File: src/rtl/key_debounce8_if.sv
// Signal bundle between the eight-key debouncer and its consumers.
// The debouncer side is the master; the raw key source and downstream logic use the slave view.
interface key_debounce8_if;
  logic [7:0] key_raw;
  logic [7:0] key_level;
  logic [7:0] key_press;
  logic [7:0] key_release;
  logic       key_any;

  modport master (
    input  key_raw,
    output key_level,
    output key_press,
    output key_release,
    output key_any
  );

  modport slave (
    output key_raw,
    input  key_level,
    input  key_press,
    input  key_release,
    input  key_any
  );
endinterface

File: src/rtl/key_debounce8.sv
// Eight-channel key conditioner: 2-flop synchronizer plus counter debouncer per key.
// key_level feeds the priority encoder directly; press/release pulses and key_any serve control logic.
module key_debounce8 #(
  parameter int DB_CYCLES = 4,
  parameter int CNT_W     = 4
) (
  input  logic            clk,
  input  logic            rst_n,
  key_debounce8_if.master kb
);

  if (DB_CYCLES < 1 || (2 ** CNT_W) < DB_CYCLES) begin : g_param_check
    $fatal(1, "key_debounce8: DB_CYCLES must be in 1..2**CNT_W");
  end

  localparam logic [CNT_W-1:0] LAST_CNT = CNT_W'(DB_CYCLES - 1);

  logic [7:0] sync1;
  logic [7:0] sync2;
  logic [7:0] level_q;
  logic [7:0] press_q;
  logic [7:0] release_q;

  // Plain two-stage synchronizer; nothing may sit between the stages.
  always_ff @(posedge clk or negedge rst_n) begin
    if (!rst_n) begin
      sync1 <= '0;
      sync2 <= '0;
    end else begin
      sync1 <= kb.key_raw;
      sync2 <= sync1;
    end
  end

  for (genvar i = 0; i < 8; i++) begin : g_chan
    logic [CNT_W-1:0] cnt;
    logic             level;
    logic             press;
    logic             rel;

    // Any agreement with the current level restarts the count, so short bounces never commit.
    always_ff @(posedge clk or negedge rst_n) begin
      if (!rst_n) begin
        cnt   <= '0;
        level <= 1'b0;
        press <= 1'b0;
        rel   <= 1'b0;
      end else begin
        press <= 1'b0;
        rel   <= 1'b0;
        if (sync2[i] == level) begin
          cnt <= '0;
        end else if (cnt == LAST_CNT) begin
          cnt   <= '0;
          level <= sync2[i];
          press <= sync2[i];
          rel   <= ~sync2[i];
        end else begin
          cnt <= cnt + CNT_W'(1);
        end
      end
    end

    assign level_q[i]   = level;
    assign press_q[i]   = press;
    assign release_q[i] = rel;
  end

  assign kb.key_level   = level_q;
  assign kb.key_press   = press_q;
  assign kb.key_release = release_q;
  assign kb.key_any     = |level_q;

endmodule

File: src/flat_wrapper.sv
// flat-port wrapper written by rule: the top's interface ports become plain ports
module key_debounce8_flat 
#(
  parameter int DB_CYCLES = 4,
  parameter int CNT_W     = 4
)
  (clk, rst_n, kb_key_raw, kb_key_level, kb_key_press, kb_key_release, kb_key_any);
  key_debounce8_if kb_i ();
  input  logic clk;
  input  logic rst_n;
  input wire logic [$bits(kb_i.key_raw)-1:0] kb_key_raw;
  output wire logic [$bits(kb_i.key_level)-1:0] kb_key_level;
  output wire logic [$bits(kb_i.key_press)-1:0] kb_key_press;
  output wire logic [$bits(kb_i.key_release)-1:0] kb_key_release;
  output wire logic [$bits(kb_i.key_any)-1:0] kb_key_any;
  assign kb_i.key_raw = kb_key_raw;
  assign kb_key_level = kb_i.key_level;
  assign kb_key_press = kb_i.key_press;
  assign kb_key_release = kb_i.key_release;
  assign kb_key_any = kb_i.key_any;
  key_debounce8 #(.DB_CYCLES(DB_CYCLES), .CNT_W(CNT_W)) u_core (.clk(clk), .rst_n(rst_n), .kb(kb_i));
endmodule
File: config.mk
export PLATFORM = asap7
export DESIGN_NAME = key_debounce8_flat
export DESIGN_NICKNAME = d
export VERILOG_FILES = /design/src/rtl/key_debounce8_if.sv /design/src/rtl/key_debounce8.sv /design/src/flat_wrapper.sv
export SDC_FILE = /design/constraint.sdc
export NUM_CORES = 1
export LEC_CHECK = 0
export ABC_AREA = 1
export BUFFER_PORTS_ARGS = -buffer_cell BUFx2_ASAP7_75t_R
export CAP_MARGIN = 5
export CORE_MARGIN = 1.5
export CORE_UTILIZATION = 50
export CORNER = TC
export CTS_CLUSTER_DIAMETER = 8
export DETAILED_ROUTE_END_ITERATION = 16
export GPL_TIMING_DRIVEN = 0
export HOLD_SLACK_MARGIN = 6.0
export PLACE_DENSITY_LB_ADDON = 0.08
export SLEW_MARGIN = 5
export SYNTH_ARGS = -nofsm -noshare
export SYNTH_HDL_FRONTEND = slang
export SYNTH_SLANG_ARGS = --single-unit
File: constraint.sdc
# times in ps, capacitances in fF
create_clock -name clk -period 150 [get_ports clk]
set_input_delay 15 -clock clk [delete_from_list [all_inputs] [get_ports clk]]
set_output_delay 15 -clock clk [all_outputs]
set_load 2 [all_outputs]
### Yosys cells after proc, flatten, opt, wreduce, memory -nomap -nowiden

Cells that the tools add are included.

* multiplexer cells: 48
* reduce and logical (&&, ||, !) cells: 9
* equal/unequal tests: 16
* bitwise operators: 16
* add/sub/neg operators: 8

Operators with widths (number)
* two-way mux 4 bit: 16
* adder 4 x 1 -> 4 bit (second input constant): 8
* == test 4 x 2 -> 1 bit (second input constant): 8
* two-way mux 1 bit: 32
* NOT 1 bit: 16
* AND reduction 2 bit: 8
* == test 1 bit: 8
* OR reduction 8 bit: 1

* output and inout bits: 25
* flip-flop bits (word level): 72

### Depth between registers and ports, before layout

Gate-level depths: netlist of the first run.

* depth after elaboration: 3
* mapped depth: 4

### Worst setup path after synthesis of the first run

OpenSTA, ideal clock, no wires.

* kind: reg-to-reg
* from: register u_core.g_chan[2].cnt[0]
* to: register u_core.g_chan[2].level
* library setup time: 25.8 ps
* slack: -14.9 ps
* required time: 124.2 ps
* cell stages (with the launch flop): 4
* arrival: 139.1 ps
* cells stage by stage: DFFASRHQNx1 -> NOR2x2 -> AND2x2 -> AOI21x1

* cells in the longest elaborated chain, start to end: 2

RTL lines
* start: declaration: RTL line key_debounce8.sv:36 `logic [CNT_W-1:0] cnt;`
* start signal: assignment: RTL line key_debounce8.sv:59 `cnt <= cnt + CNT_W'(1);`
* == test 4 x 2 -> 1 bit: RTL line key_debounce8.sv:53 `end else if (cnt == LAST_CNT) begin`
* AND reduction 2 bit (no line)
* end signal: assignment: RTL line key_debounce8.sv:55 `level <= sync2[i];`
* end: declaration: RTL line key_debounce8.sv:37 `logic level;`

Every way passes these cells.
A chain may end at the register's enable or synchronous reset.

### Worst setup path in the final report of the first run

* from: register u_core.g_chan[4].level
* to: output port kb_key_any

* cells in the longest elaborated chain, start to end: 1

RTL lines
* start: declaration: RTL line key_debounce8.sv:37
* start signal: assignment: RTL line key_debounce8.sv:55
* OR reduction 8 bit: RTL line key_debounce8.sv:72 `assign kb.key_any = |level_q;`
* end: declaration: RTL line flat_wrapper.sv:15 `output wire logic [$bits(kb_i.key_any)-1:0] kb_key_any;`

Every way passes these cells.

==> results of run 1 <==
-- worst max path at each step --
stage                     slack, ps  cells after the start                            endpoint                                from
after global routing            -82                      3                          kb_key_any  u_core.g_chan[4].level$_DFFE_PN0P_
after floorplan                 -13                      3  u_core.g_chan[2].level$_DFFE_PN0P_   u_core.g_chan[2].cnt[0]$_DFF_PN0_
after detailed placement        -24                      3   u_core.g_chan[0].cnt[2]$_DFF_PN0_  u_core.g_chan[0].level$_DFFE_PN0P_
final                           -72                      3                          kb_key_any  u_core.g_chan[4].level$_DFFE_PN0P_
after global placement          -22                      3   u_core.g_chan[5].cnt[3]$_DFF_PN0_  u_core.g_chan[5].level$_DFFE_PN0P_
after CTS                       -77                      3                          kb_key_any  u_core.g_chan[1].level$_DFFE_PN0P_
-- state kept, by name, indices dropped and copies added (netlist names) --
register             flops
u_core.sync2             8
u_core.sync1             8
u_core.g_chan.level      8
u_core.g_chan.press      8
u_core.g_chan.rel        8
u_core.g_chan.cnt       32
-- where the power goes --
part / total (W) / internal, W / switching [W]
Combinational: 0.00100 / 0.000557 / 0.000447
Clock: 0.000325 / 0.000124 / 0.000201
Sequential: 0.000697 / 0.000574 / 0.000123
Total: 0.00203 / 0.00125 / 0.000772
-- layer usage --
metal / vias to the layer above / share of wire [%] / GRT usage (%)
M5: 0 / 3.8 / 2.16
M7: - / 0 / 0
M4: 30 / 5.3 / 1.81
M2: 1696 / 37 / 12.0
M6: 0 / 0 / 0
M1: 1234 / - / -
M3: 91 / 54 / 12.4
-- synth_stat cells (all sizes together) --
cell	number	share of area (%)
INV	82	7.5
DFFASRHQN	72	54
BUF	24	3.5
AND2	22	3.8
AOI21	22	5.1
NAND2	20	3.6
OAI21	19	4.4
AND4	17	3.5
NOR2	16	4.1
XOR2	9	3.1
AND3	8	3.3
NAND3	8	2.6
AO21	5	0.87
NOR3	1	0.32
TIEHI	1	0.087
-- worst max-delay path: stages, from the launching register on --
cell	delay (ps)
DFFASRHQNx1_ASAP7_75t_R	74
AND4x2_ASAP7_75t_R	40
NAND2x1_ASAP7_75t_R	10
BUFx3_ASAP7_75t_R	20
-- timing repair --
| item | in CTS | in global routing |
|---|---|---|
| hold buffers | 36 | 0 |
| hold endpoints to repair | 59 | 0 |
| setup endpoints to repair | 81 | 81 |
| pin swaps | 9 | 8 |
| gates resized for setup | 58 | 11 |
| setup buffers | 28 | 13 |
-- stage by stage --
stage,setup slack (ps),power (W)
CTS,-77.0,0.00198
global route,-82.4,0.00211
global placement,-22.0,0.00140
detailed placement,-24.5,0.00142
floorplan,-13.0,0.00129
finish,-72.4,0.00203
-- kinds of logic after synthesis --
logic type	count (synthesis)
compound gates	46
xor+xnor	9
buf+inv	106
flops	72
other cells	1
simple gates	92
-- layout make-up --
class	count	area, um2
fill	530	30.0
buffer	8	0.758
tie	72	3.15
clock buffer	12	1.08
sequential	72	27.3
inverter	82	3.78
timing repair buffer	108	11.0
tap	72	2.10
multi-input combinational	147	17.6
clock inverter	4	0.335
==> results summary, run 1 <==
The maximum clock frequency is 4500 MHz. The number of input and output port buffers inserted came out at 34. The core footprint is 97.1 um2. The data required time at the worst endpoint came out at 135 ps. In this run the worst hold path is classified as input port to async pin. The setup path with the least slack is of type flop to primary output.

The die area came out at 170 um2. The post-detailed-route DRC marker count came out at 0. In this run the worst path has a maximum fanout of 3.

The number of DRC markers after the initial detailed-route iteration is 42. The maximum clock skew at final layout came out at 7.19 ps. For this run, the number of Yosys warnings is 1. The number of nets in the final layout came out at 510. Setup repair after global routing could not meet its margin everywhere.

The total of flip-flops plus latches after synthesis came out at 72. The worst setup slack after layout came out at -72.4 ps. The setup total negative slack came out at -2521 ps. The effective utilization at floorplan came out at around 52%. At the end of the flow the core is filled with cells to 69.1%. Using the TritonRoute via totals, the vias-per-cell ratio works out to ~5.3. The repair_antennas step left the layout with diodes totalling 0. Power spread over the standard cell area amounts to 30200 nW/um2.

The share of the cycle needed by the critical path after routing came out at 148%. The horizontal die dimension is 13.0 um. The share of layout cells above drive strength 1 came out at 37.6%.

The worst register-to-register path has a depth of 5. The filler-free cell count of the finished design is just under 600. The final reports fail on negative setup slack. The routed via count came out at 3051. The post-placement cell count came out at 506.

Entering global routing, the biggest net connects 27 pins. The area share of fa/ha/maj cells after synthesis is 0%. The first detailed-routing pass took 3 iterations.

Across the VDD grid, the largest voltage drop is 9.70 mV. The share of the synthesized area in compound gates (AO/OA/AOI/OAI) is 10.4%. In this run the critical register-to-register path is captured at u_core.g_chan[7].cnt[1]$_DFF_PN0_. The number of buffers on the longest clock path came out at 2. The simple-gate portion of the synthesized area came out at a little over a fifth. The post-layout minimum cycle time is 222 ps. 35 I/O pins were placed.

The worst-case headroom to the max-slew limit is 81.3%. The M4 routed wirelength came out at 39 um. The finished cells cover approximately 67 um2. The leakage power of the design is 49.5 nW. In this run the vertical extent of the chip is 13.0 um.

The share of synthesized area occupied by flip-flops and latches is 54.3%. In this run the number of H-tree levels came out at 3. The total clock buffers created by CTS came out at 9.

Setup violations remaining at the end of the flow were counted as 81. The register-to-register setup slack came out at -62 ps. The number of global-route vias before repair came out at 3062. STA classifies the critical path startpoint as a flop. After synthesis, the largest family of logic cells by area is simple AND/OR/NAND/NOR gates.

After legalization and detailed placement, the total HPWL measured 529 um. The clock insertion delay at the later pin of the skew report came out at 64 ps. The layout overhead on the synthesized area came out at 33.5%. Clock-pin slew was measured on the worst setup and hold paths at between 30 and 40 ps.

The reg-to-reg critical path startpoint is u_core.g_chan[7].level$_DFFE_PN0P_. The root buffer cell chosen for the clock tree is BUFx2_ASAP7_75t_R. In the layout the commonest cells are DFFASRHQNx1_ASAP7_75t_R (72), TIEHIx1_ASAP7_75t_R (72), INVx1_ASAP7_75t_R (70). Across the run, the number of max-cap violations was 0. The critical path arrival came out at approximately 210 ps. The run finished, with violations left. The combined area of all synthesized cells came out at 50.2 um2.

In the detailed route, the total length drawn on M3 is 397 um. In this run the cell area measured after placement is between 50 and 60 um2. For the pin with the worst max-slew slack, the measured transition is 59.8 ps. The number of clock sinks seen by CTS is 72. The sort of element at the end of the critical path is a primary output.

The count of cell types in the netlist came out at 20. The number of core rows came out at 36. The smallest hold slack came out at between 9 and 10 ps. The global-route wire length before repair came out at 1.30 mm.

After detailed routing, the average wire length per cell comes to roughly 1.3 um. The count of nets left with antenna violations once routing finished came out at 0. The count of final hold-check violations is 0. The cell count after synthesis came out at 326. The total count of max-transition violations in the final report came out at 0. The remaining global-route overflow came out at 0.

The wire length reported by the detailed router is 733 um. TritonCTS built the clock tree. The wire length the detailed router placed on M2 came out at 268 um. The xor and xnor fraction of the mapped netlist area is 3.11%. For this run, the total global-route usage over all layers was measured as 5.81%. A synthesized cell averages 0.154 um2. The final weighted congestion of routability-driven global placement is 0.487.
(Power assumes the default switching activity.)
==> inputs of run 2 (changes only) <==
--- a/config.mk
+++ b/config.mk
@@ -8,14 +8,16 @@
 export ABC_AREA = 1
 export BUFFER_PORTS_ARGS = -buffer_cell BUFx2_ASAP7_75t_R
 export CAP_MARGIN = 5
+export CELL_PAD_IN_SITES_DETAIL_PLACEMENT = 1
+export CELL_PAD_IN_SITES_GLOBAL_PLACEMENT = 2
 export CORE_MARGIN = 1.5
-export CORE_UTILIZATION = 50
+export CORE_UTILIZATION = 37
 export CORNER = TC
 export CTS_CLUSTER_DIAMETER = 8
 export DETAILED_ROUTE_END_ITERATION = 16
 export GPL_TIMING_DRIVEN = 0
 export HOLD_SLACK_MARGIN = 6.0
-export PLACE_DENSITY_LB_ADDON = 0.08
+export PLACE_DENSITY = 0.78
 export SLEW_MARGIN = 5
 export SYNTH_ARGS = -nofsm -noshare
 export SYNTH_HDL_FRONTEND = slang
==> run 2 against run 1 <==
  * The run still ends with negative setup slack unresolved
  * Count of clock-buffer cells in the layout is 2 higher
  * Die area grew 27%
  * Non-clock buffer count increased by 5
  * Clock skew decreased by 3.6 ps
  * Utilization is 17 points lower
  * Highest routed layer unchanged
  * Clock power is 38% higher
  * Cell area up 2.6%
  * Critical path depth did not move
==> results summary, run 2 (synthesis results as in run 1) <==
The slew of the pin with the lowest slew margin is 91.0 ps (+31.2 ps). The number of input and output port buffers inserted came to 34 (unchanged). The data required time at the worst endpoint is 135 ps (about the same). The post-placement cell count is 517 (+2.2%). The total count of max-transition violations in the final report was 0 (unchanged). The number of clock sinks seen by CTS is 72 (unchanged).

The effective utilization at floorplan is 38.2% (-14 points). The kind of critical path is flop to primary output. The number of global-route vias before repair came out at 3190 (+4.2%). The total clock buffers created by CTS came out at 9 (unchanged).

The iteration count of the initial detailed-routing pass is 2 (-1). The remaining global-route overflow is 0 (unchanged). The worst setup slack after layout was -67.4 ps (+4.91 ps). The total power density per cell area came out at 32300 nW/um2 (+6.8%). The M3 layer wire length in the routed design was 453 um (+14%). The maximum clock skew at final layout came out at 3.58 ps (-3.61 ps). More flip-flops sit in one register than any other, and that register is u_core.g_chan.cnt. The max capacitance violation total came out at 0 (unchanged). The maximum clock frequency is 4600 MHz (+2.3%). The share of the cycle needed by the critical path after routing is 145% (-3.3 points). The routed via count divided by cell count was 5.26 (-0.60%). The wire length reported by the detailed router came out at 852 um (+16%).

The top-level port count was 35 (unchanged). The clock transition at the registers of the reported paths came to 23 ps (-14 ps). The number of flip-flops in the largest register was 32 (unchanged). The worst-case headroom to the max-slew limit is 71.6% (-9.7 points). The number of setup violations in the final report came out at 81 (unchanged). The global-route wire length before repair is 1.47 mm (+13%). The number of nets in the final layout came out at 515 (+0.98%). The setup total negative slack was -2393 ps (+127 ps). The sort of element at the end of the critical path is a primary output.

The post-detailed-route DRC marker count came out at 0 (unchanged). The clock insertion delay at the later pin of the skew report is 63 ps (-2 ps). The wire length the detailed router placed on M2 is 325 um (+21%). The library cells used most frequently in the layout, excluding fill and tap cells, are DFFASRHQNx1_ASAP7_75t_R (72), TIEHIx1_ASAP7_75t_R (72), INVx1_ASAP7_75t_R (70). The H-tree depth reported by CTS came to 3 (unchanged). The tree is rooted in a BUFx4_ASAP7_75t_R.

The critical path arrival is 202 ps (-5 ps). The number of antenna repair diodes is 0 (unchanged). Setup repair after global routing could not meet its margin everywhere. TritonCTS built the clock tree.

The count of antenna-violating nets left after detailed routing came to 0 (unchanged). The post-detailed-placement half-perimeter wirelength came out at 589 um (+11%). The routed via count came out at 3122 (+2.3%). The core footprint is 132 um2 (+36%). The number of buffers on the longest clock path came out at 2 (unchanged). The M4 routed wirelength was 50 um (+28%). The number of DRC markers after the initial detailed-route iteration came out at 105 (+150%). The total global-route track usage came out at 5.34% (-0.47 points). The horizontal die dimension came out at 14.7 um (+13%). The layout overhead on the synthesized area is 37.0%. The filler-free cell count of the finished design was 594 (+2.9%). The run finished, with violations left.

The die boundary height came out at 14.7 um (+13%). The number of core rows came out at 42 (+17%). The count of final hold-check violations came to 0 (unchanged). The share of layout cells above drive strength 1 came out at 38.2% (+0.61 points).

The leakage power of the design is 51.8 nW (+4.8%). The largest net degree at the start of global routing came out at 28 (+3.7%). The final reports fail on negative setup slack. STA classifies the critical path startpoint as a flop.

The type of the most critical hold path is input port to async pin. The maximum fanout count along the critical path came out at 3 (unchanged). The worst IR drop on VDD is 9.46 mV (-2.5%). The post-layout minimum cycle time is 217 ps (-4.91 ps). The final weighted congestion of routability-driven global placement was 0.502 (+3.1%). The average routed wire per standard cell came out at 1.43 um (+13%). The die area is 215 um2 (+27%). The number of fillers in the final layout is 898 (+69%).
run 2: cell count changes in the layout (fill, tap and decap cells not counted), moves of 2 or more:
cell                delta
BUFx10_ASAP7_75t_R     +4
BUFx2_ASAP7_75t_R     -10
BUFx4_ASAP7_75t_R      +9
BUFx6f_ASAP7_75t_R     +7
INVx2_ASAP7_75t_R      -2
INVx4_ASAP7_75t_R      +2
run 2: repair_timing:
item | CTS | global route
setup buffers | 38 | 11
gates resized for setup | 66 | 16
pin swaps | 20 | 22
endpoints found under the hold margin | 29 | 0
hold buffers | 36 | 0
setup endpoints to repair | 81 | 81
run 2: per-stage QoR:
step                utilization [%]  total power (W)  cell area (um2)  hold WS, ps  setup slack [ps]
floorplan                         -          0.00129             53.4        -6.16             -13.0
finish                         52.3          0.00222             68.8         8.78             -67.4
global route                   52.3          0.00232             68.8         6.45             -79.9
CTS                            51.8          0.00219             68.2         7.20             -71.9
detailed placement             44.8          0.00142             59.0         20.5             -26.6
global placement               44.3          0.00140             58.3         20.4             -22.9
run 2: power by group:
group / leakage [nW] / switching [W] / internal [W]
clock: 2.75 / 0.000200 / 0.000247
sequential: 11.5 / 0.000120 / 0.000576
combinational: 37.6 / 0.000471 / 0.000607
total: 51.8 / 0.000791 / 0.00143
run 2: cell type report:
| type | instances | area (um2) | area share [%] |
|---|---|---|---|
| flip-flops and latches | 72 | 27.3 | 39.6 |
| multi-input cells | 147 | 17.6 | 25.5 |
| repair buffers | 113 | 11.7 | 17.0 |
| inverters | 82 | 3.81 | 5.53 |
| tie cells | 72 | 3.15 | 4.57 |
| well taps | 84 | 2.45 | 3.56 |
| clock buffers | 14 | 1.91 | 2.77 |
| plain buffers | 8 | 0.816 | 1.19 |
| clock inverters | 2 | 0.175 | 0.254 |
run 2: worst paths after layout:
check | from | to | slack [ps] | cells after the start
hold / removal | rst_n | u_core.g_chan[1].cnt[3]$_DFF_PN0_ | 9 | 5
min in group clk | kb_key_raw[4] | u_core.sync1[4]$_DFF_PN0_ | 18 | 5
setup reg to reg | u_core.g_chan[0].level$_DFFE_PN0P_ | u_core.g_chan[0].cnt[2]$_DFF_PN0_ | -55 | 6
hold reg to reg | u_core.sync1[1]$_DFF_PN0_ | u_core.sync2[1]$_DFF_PN0_ | 44 | 1
max in group asynchronous | rst_n | u_core.g_chan[5].press$_DFF_PN0_ | 79 | 6
setup / recovery | u_core.g_chan[5].level$_DFFE_PN0P_ | kb_key_any | -67 | 3
run 2: critical path: stages (launching register included):
cell,delay (ps)
DFFASRHQNx1_ASAP7_75t_R,70
AND4x1_ASAP7_75t_R,37
NAND2x1_ASAP7_75t_R,11
BUFx3_ASAP7_75t_R,20
run 2: layer usage:
metal	global-route usage, %	part of all wire [%]	vias to the layer above
M4	1.93	5.9	25
M3	11.3	53	78
M7	0	0	-
M5	1.92	2.6	0
M6	0	0	0
M2	10.8	38	1773
M1	-	-	1246
==> inputs of run 3 (changes only) <==
--- a/config.mk
+++ b/config.mk
@@ -17,7 +17,7 @@
 export DETAILED_ROUTE_END_ITERATION = 16
 export GPL_TIMING_DRIVEN = 0
 export HOLD_SLACK_MARGIN = 6.0
-export PLACE_DENSITY = 0.78
+export PLACE_DENSITY = 0.84
 export SLEW_MARGIN = 5
 export SYNTH_ARGS = -nofsm -noshare
 export SYNTH_HDL_FRONTEND = slang
==> run 3 against run 2 <==
  * Global-route usage down 0.19 points
  * Hold slack better by 2.9 ps
  * Sequential share of layout area about the same
  * Power down 3.8%
  * Largest cell class unchanged
  * First-iteration DRC count down 4.8%
  * Utilization about the same
  * The run still ends with negative setup slack unresolved
  * Worst setup slack worse by 0.24 ps
  * Clock skew down 0.26 ps
  * Final cell count up 0.84%
  * Count of clock-buffer cells in the layout up 2
  * Via count down 0.19%
  * Maximum frequency down 0.11%
==> results summary, run 3 (synthesis results as in run 1) <==
The run finished, with violations left. The final reports fail on negative setup slack. The data required time at the worst endpoint came to 135 ps (about the same). The share of layout cells above drive strength 1 came out at 39.4% (+1.2 points). The total power density per cell area is 31000 nW/um2 (-3.8%). The combinational fraction of design power is 50.9% (+2.4 points).

The routed via count is 3116 (-0.19%). The maximum clock frequency came out at 4590 MHz (-0.11%). The share of the cycle needed by the critical path after routing came out at 145% (+0.16 points). The cell internal power dissipation was 0.00136 W (-5.0%).

The remaining global-route overflow was 0 (unchanged). The die boundary height is 14.7 um (unchanged). The count of final hold-check violations came out at 0 (unchanged).

The clock insertion delay at the later pin of the skew report came to 62 ps (about the same). The critical path's slowest cell is DFFASRHQNx1_ASAP7_75t_R. The clock transition at the registers of the reported paths came out at 22 ps (about the same). The register containing the most flip-flops in the final layout is u_core.g_chan.cnt. The min-delay analysis places its worst path in the category input port to async pin. The utilization after layout was 52.3% (about the same).

The critical path arrival came to 203 ps (about the same). The post-detailed-route DRC marker count is 0 (unchanged). The core footprint is 132 um2 (unchanged). The worst IR drop on VDD is 7.14 mV (-25%).

The layout overhead on the synthesized area came to 37.0% (about the same). The signal on the critical path passes through AND4x1, NAND2x1, BUFx3. The top-level port count is 35 (unchanged). The register-to-register setup slack came out at -52 ps (+3 ps). The post-placement setup slack came out at -24.3 ps (+2.32 ps).

The horizontal die dimension was 14.7 um (unchanged). The power share of the clock group is 16.6% (-3.5 points). The total global-route track usage is 5.15% (-0.19 points).

The switching power came out at 0.000778 W (-1.7%). The maximum clock skew at final layout is 3.32 ps (-0.262 ps). The number of buffers and inverters on the critical path is 1 (unchanged). The root cell of the clock tree is BUFx4_ASAP7_75t_R. The slew of the pin with the lowest slew margin came to 79.0 ps (-12.0 ps). The share of power burned in registers is 32.5% (+1.1 points). The total clock buffers created by CTS came out at 9 (unchanged). The worst setup slack after layout was -67.7 ps (-0.237 ps). The iteration count of the initial detailed-routing pass came out at 2 (unchanged). The number of DRC markers after the initial detailed-route iteration came out at 100 (-4.8%). The number of nets in the final layout is 520 (+0.97%). The cell family contributing the most delay on the critical path is flip-flops. The die area is 215 um2 (unchanged). The kind of critical path is flop to primary output. The number of global-route vias before repair is 3164 (-0.82%). The number of flip-flops in the largest register came out at 32 (unchanged).

The cell area reported after detailed placement is 59.0 um2 (unchanged). The maximum fanout count along the critical path is 4 (+1). The H-tree depth reported by CTS is 3 (unchanged). The number of core rows came to 42 (unchanged). The count of antenna-violating nets left after detailed routing is 0 (unchanged). Setup repair after global routing could not meet its margin everywhere. The number of fillers in the final layout came out at 885 (-1.4%).

In the layout the commonest cells are DFFASRHQNx1_ASAP7_75t_R (72), TIEHIx1_ASAP7_75t_R (72), INVx1_ASAP7_75t_R (68). The largest net degree at the start of global routing is 29 (+3.6%). The depth of the most critical reg-to-reg path is 6 (unchanged). The global-route wire length before repair is 1.41 mm (-3.7%).

The total count of max-transition violations in the final report was 0 (unchanged). The post-detailed-placement half-perimeter wirelength is 582 um (-1.1%). The wire length reported by the detailed router is 834 um (-2.1%). The number of antenna repair diodes was 0 (unchanged).

The leakage power of the design was 51.7 nW (-0.19%). The max capacitance violation total was 0 (unchanged). The worst-case headroom to the max-slew limit came out at 75.3% (+3.8 points). The net switching fraction of the power came out at 36.4% (+0.78 points).

The effective utilization at floorplan came to 38.2% (unchanged). The capture instance of the worst register-to-register path is u_core.g_chan[7].cnt[2]$_DFF_PN0_. The number of clock sinks seen by CTS is 72 (unchanged).

The final weighted congestion of routability-driven global placement is 0.498 (-0.78%). The post-layout minimum cycle time came to 218 ps (+0.237 ps). TritonCTS built the clock tree. The routed via count divided by cell count is 5.20 (-1.0%). The startpoint identified for the worst register-to-register timing path is u_core.g_chan[7].level$_DFFE_PN0P_.

The area of all placed cells without fillers came out at 68.8 um2 (about the same). The sort of element at the end of the critical path is a primary output. The number of buffers on the longest clock path came out at 2 (unchanged). The element type at the critical path start is a flop.

The maximum single-stage delay on the critical path came out at 72 ps (about the same). The average routed wire per standard cell came out at 1.39 um (-2.9%). The number of input and output port buffers inserted came to 34 (unchanged).

The number of setup violations in the final report came out at 81 (unchanged).
## run 3: cell count changes in the layout (fill, tap and decap cells not counted), moves of 2 or more
| cell | delta |
|---|---|
| BUFx10_ASAP7_75t_R | -4 |
| BUFx2_ASAP7_75t_R | +6 |
| INVx4_ASAP7_75t_R | -2 |
| BUFx3_ASAP7_75t_R | +6 |
| INVx1_ASAP7_75t_R | -2 |
| INVx2_ASAP7_75t_R | +2 |
## run 3: worst min-delay path: stages
cell	delay, ps
BUFx2_ASAP7_75t_R	13
BUFx2_ASAP7_75t_R	15
BUFx2_ASAP7_75t_R	16
BUFx2_ASAP7_75t_R	20
BUFx16f_ASAP7_75t_R	25
## run 3: stage by stage
step	hold slack, ps	setup TNS (ps)	total power, W	cells
floorplan	-6.16	-409	0.00129	397
global placement	20.5	-867	0.00140	515
detailed placement	20.5	-969	0.00142	517
CTS	10.1	-2222	0.00205	585
global route	8.72	-2785	0.00223	599
finish	11.6	-2215	0.00214	599
## run 3: power groups by stage
stage               Sequential (W)  Combinational, W  Clock [W]
global route              0.000704           0.00115   0.000384
CTS                       0.000701          0.000989   0.000363
global placement          0.000745          0.000654          0
detailed placement        0.000749          0.000671          0
floorplan                 0.000731          0.000561          0
finish                    0.000694           0.00109   0.000355
## run 3: worst max path at each step
| stage | startpoint | cells past startpoint | slack, ps | to |
|---|---|---|---|---|
| after floorplan | u_core.g_chan[2].cnt[0]$_DFF_PN0_ | 3 | -13 | u_core.g_chan[2].level$_DFFE_PN0P_ |
| after global placement | u_core.g_chan[4].level$_DFFE_PN0P_ | 3 | -22 | u_core.g_chan[4].cnt[2]$_DFF_PN0_ |
| after global routing | u_core.g_chan[6].level$_DFFE_PN0P_ | 3 | -78 | kb_key_any |
| after detailed placement | u_core.g_chan[0].level$_DFFE_PN0P_ | 3 | -24 | u_core.g_chan[0].cnt[2]$_DFF_PN0_ |
| after CTS | u_core.g_chan[6].level$_DFFE_PN0P_ | 3 | -78 | kb_key_any |
| final | u_core.g_chan[6].level$_DFFE_PN0P_ | 3 | -68 | kb_key_any |
## run 3: cell type report
class	instances	area, um2	area share (%)
Clock buffer	16	1.53	2.22
Tie cell	72	3.15	4.58
Timing Repair Buffer	118	12.0	17.4
Sequential cell	72	27.3	39.7
Inverter	82	3.83	5.57
Multi-Input combinational cell	147	17.7	25.7
Tap cell	84	2.45	3.56
Buffer	8	0.875	1.27
## run 3: routing by layer
metal | global-route usage (%) | vias to the layer above | wire [um]
M1 | - | 1254 | -
M2 | 10.1 | 1764 | 310
M6 | 0 | 0 | 0
M7 | 0 | - | 0
M4 | 2.02 | 26 | 51
M3 | 11.0 | 72 | 448
M5 | 2.04 | 0 | 25
## run 3: repair_timing
item	4_1_cts	5_1_grt
gates resized for setup	66	16
setup buffers	32	22
hold buffers	36	0
hold endpoints to repair	25	0
setup endpoints to repair	81	81
pin swaps	13	13
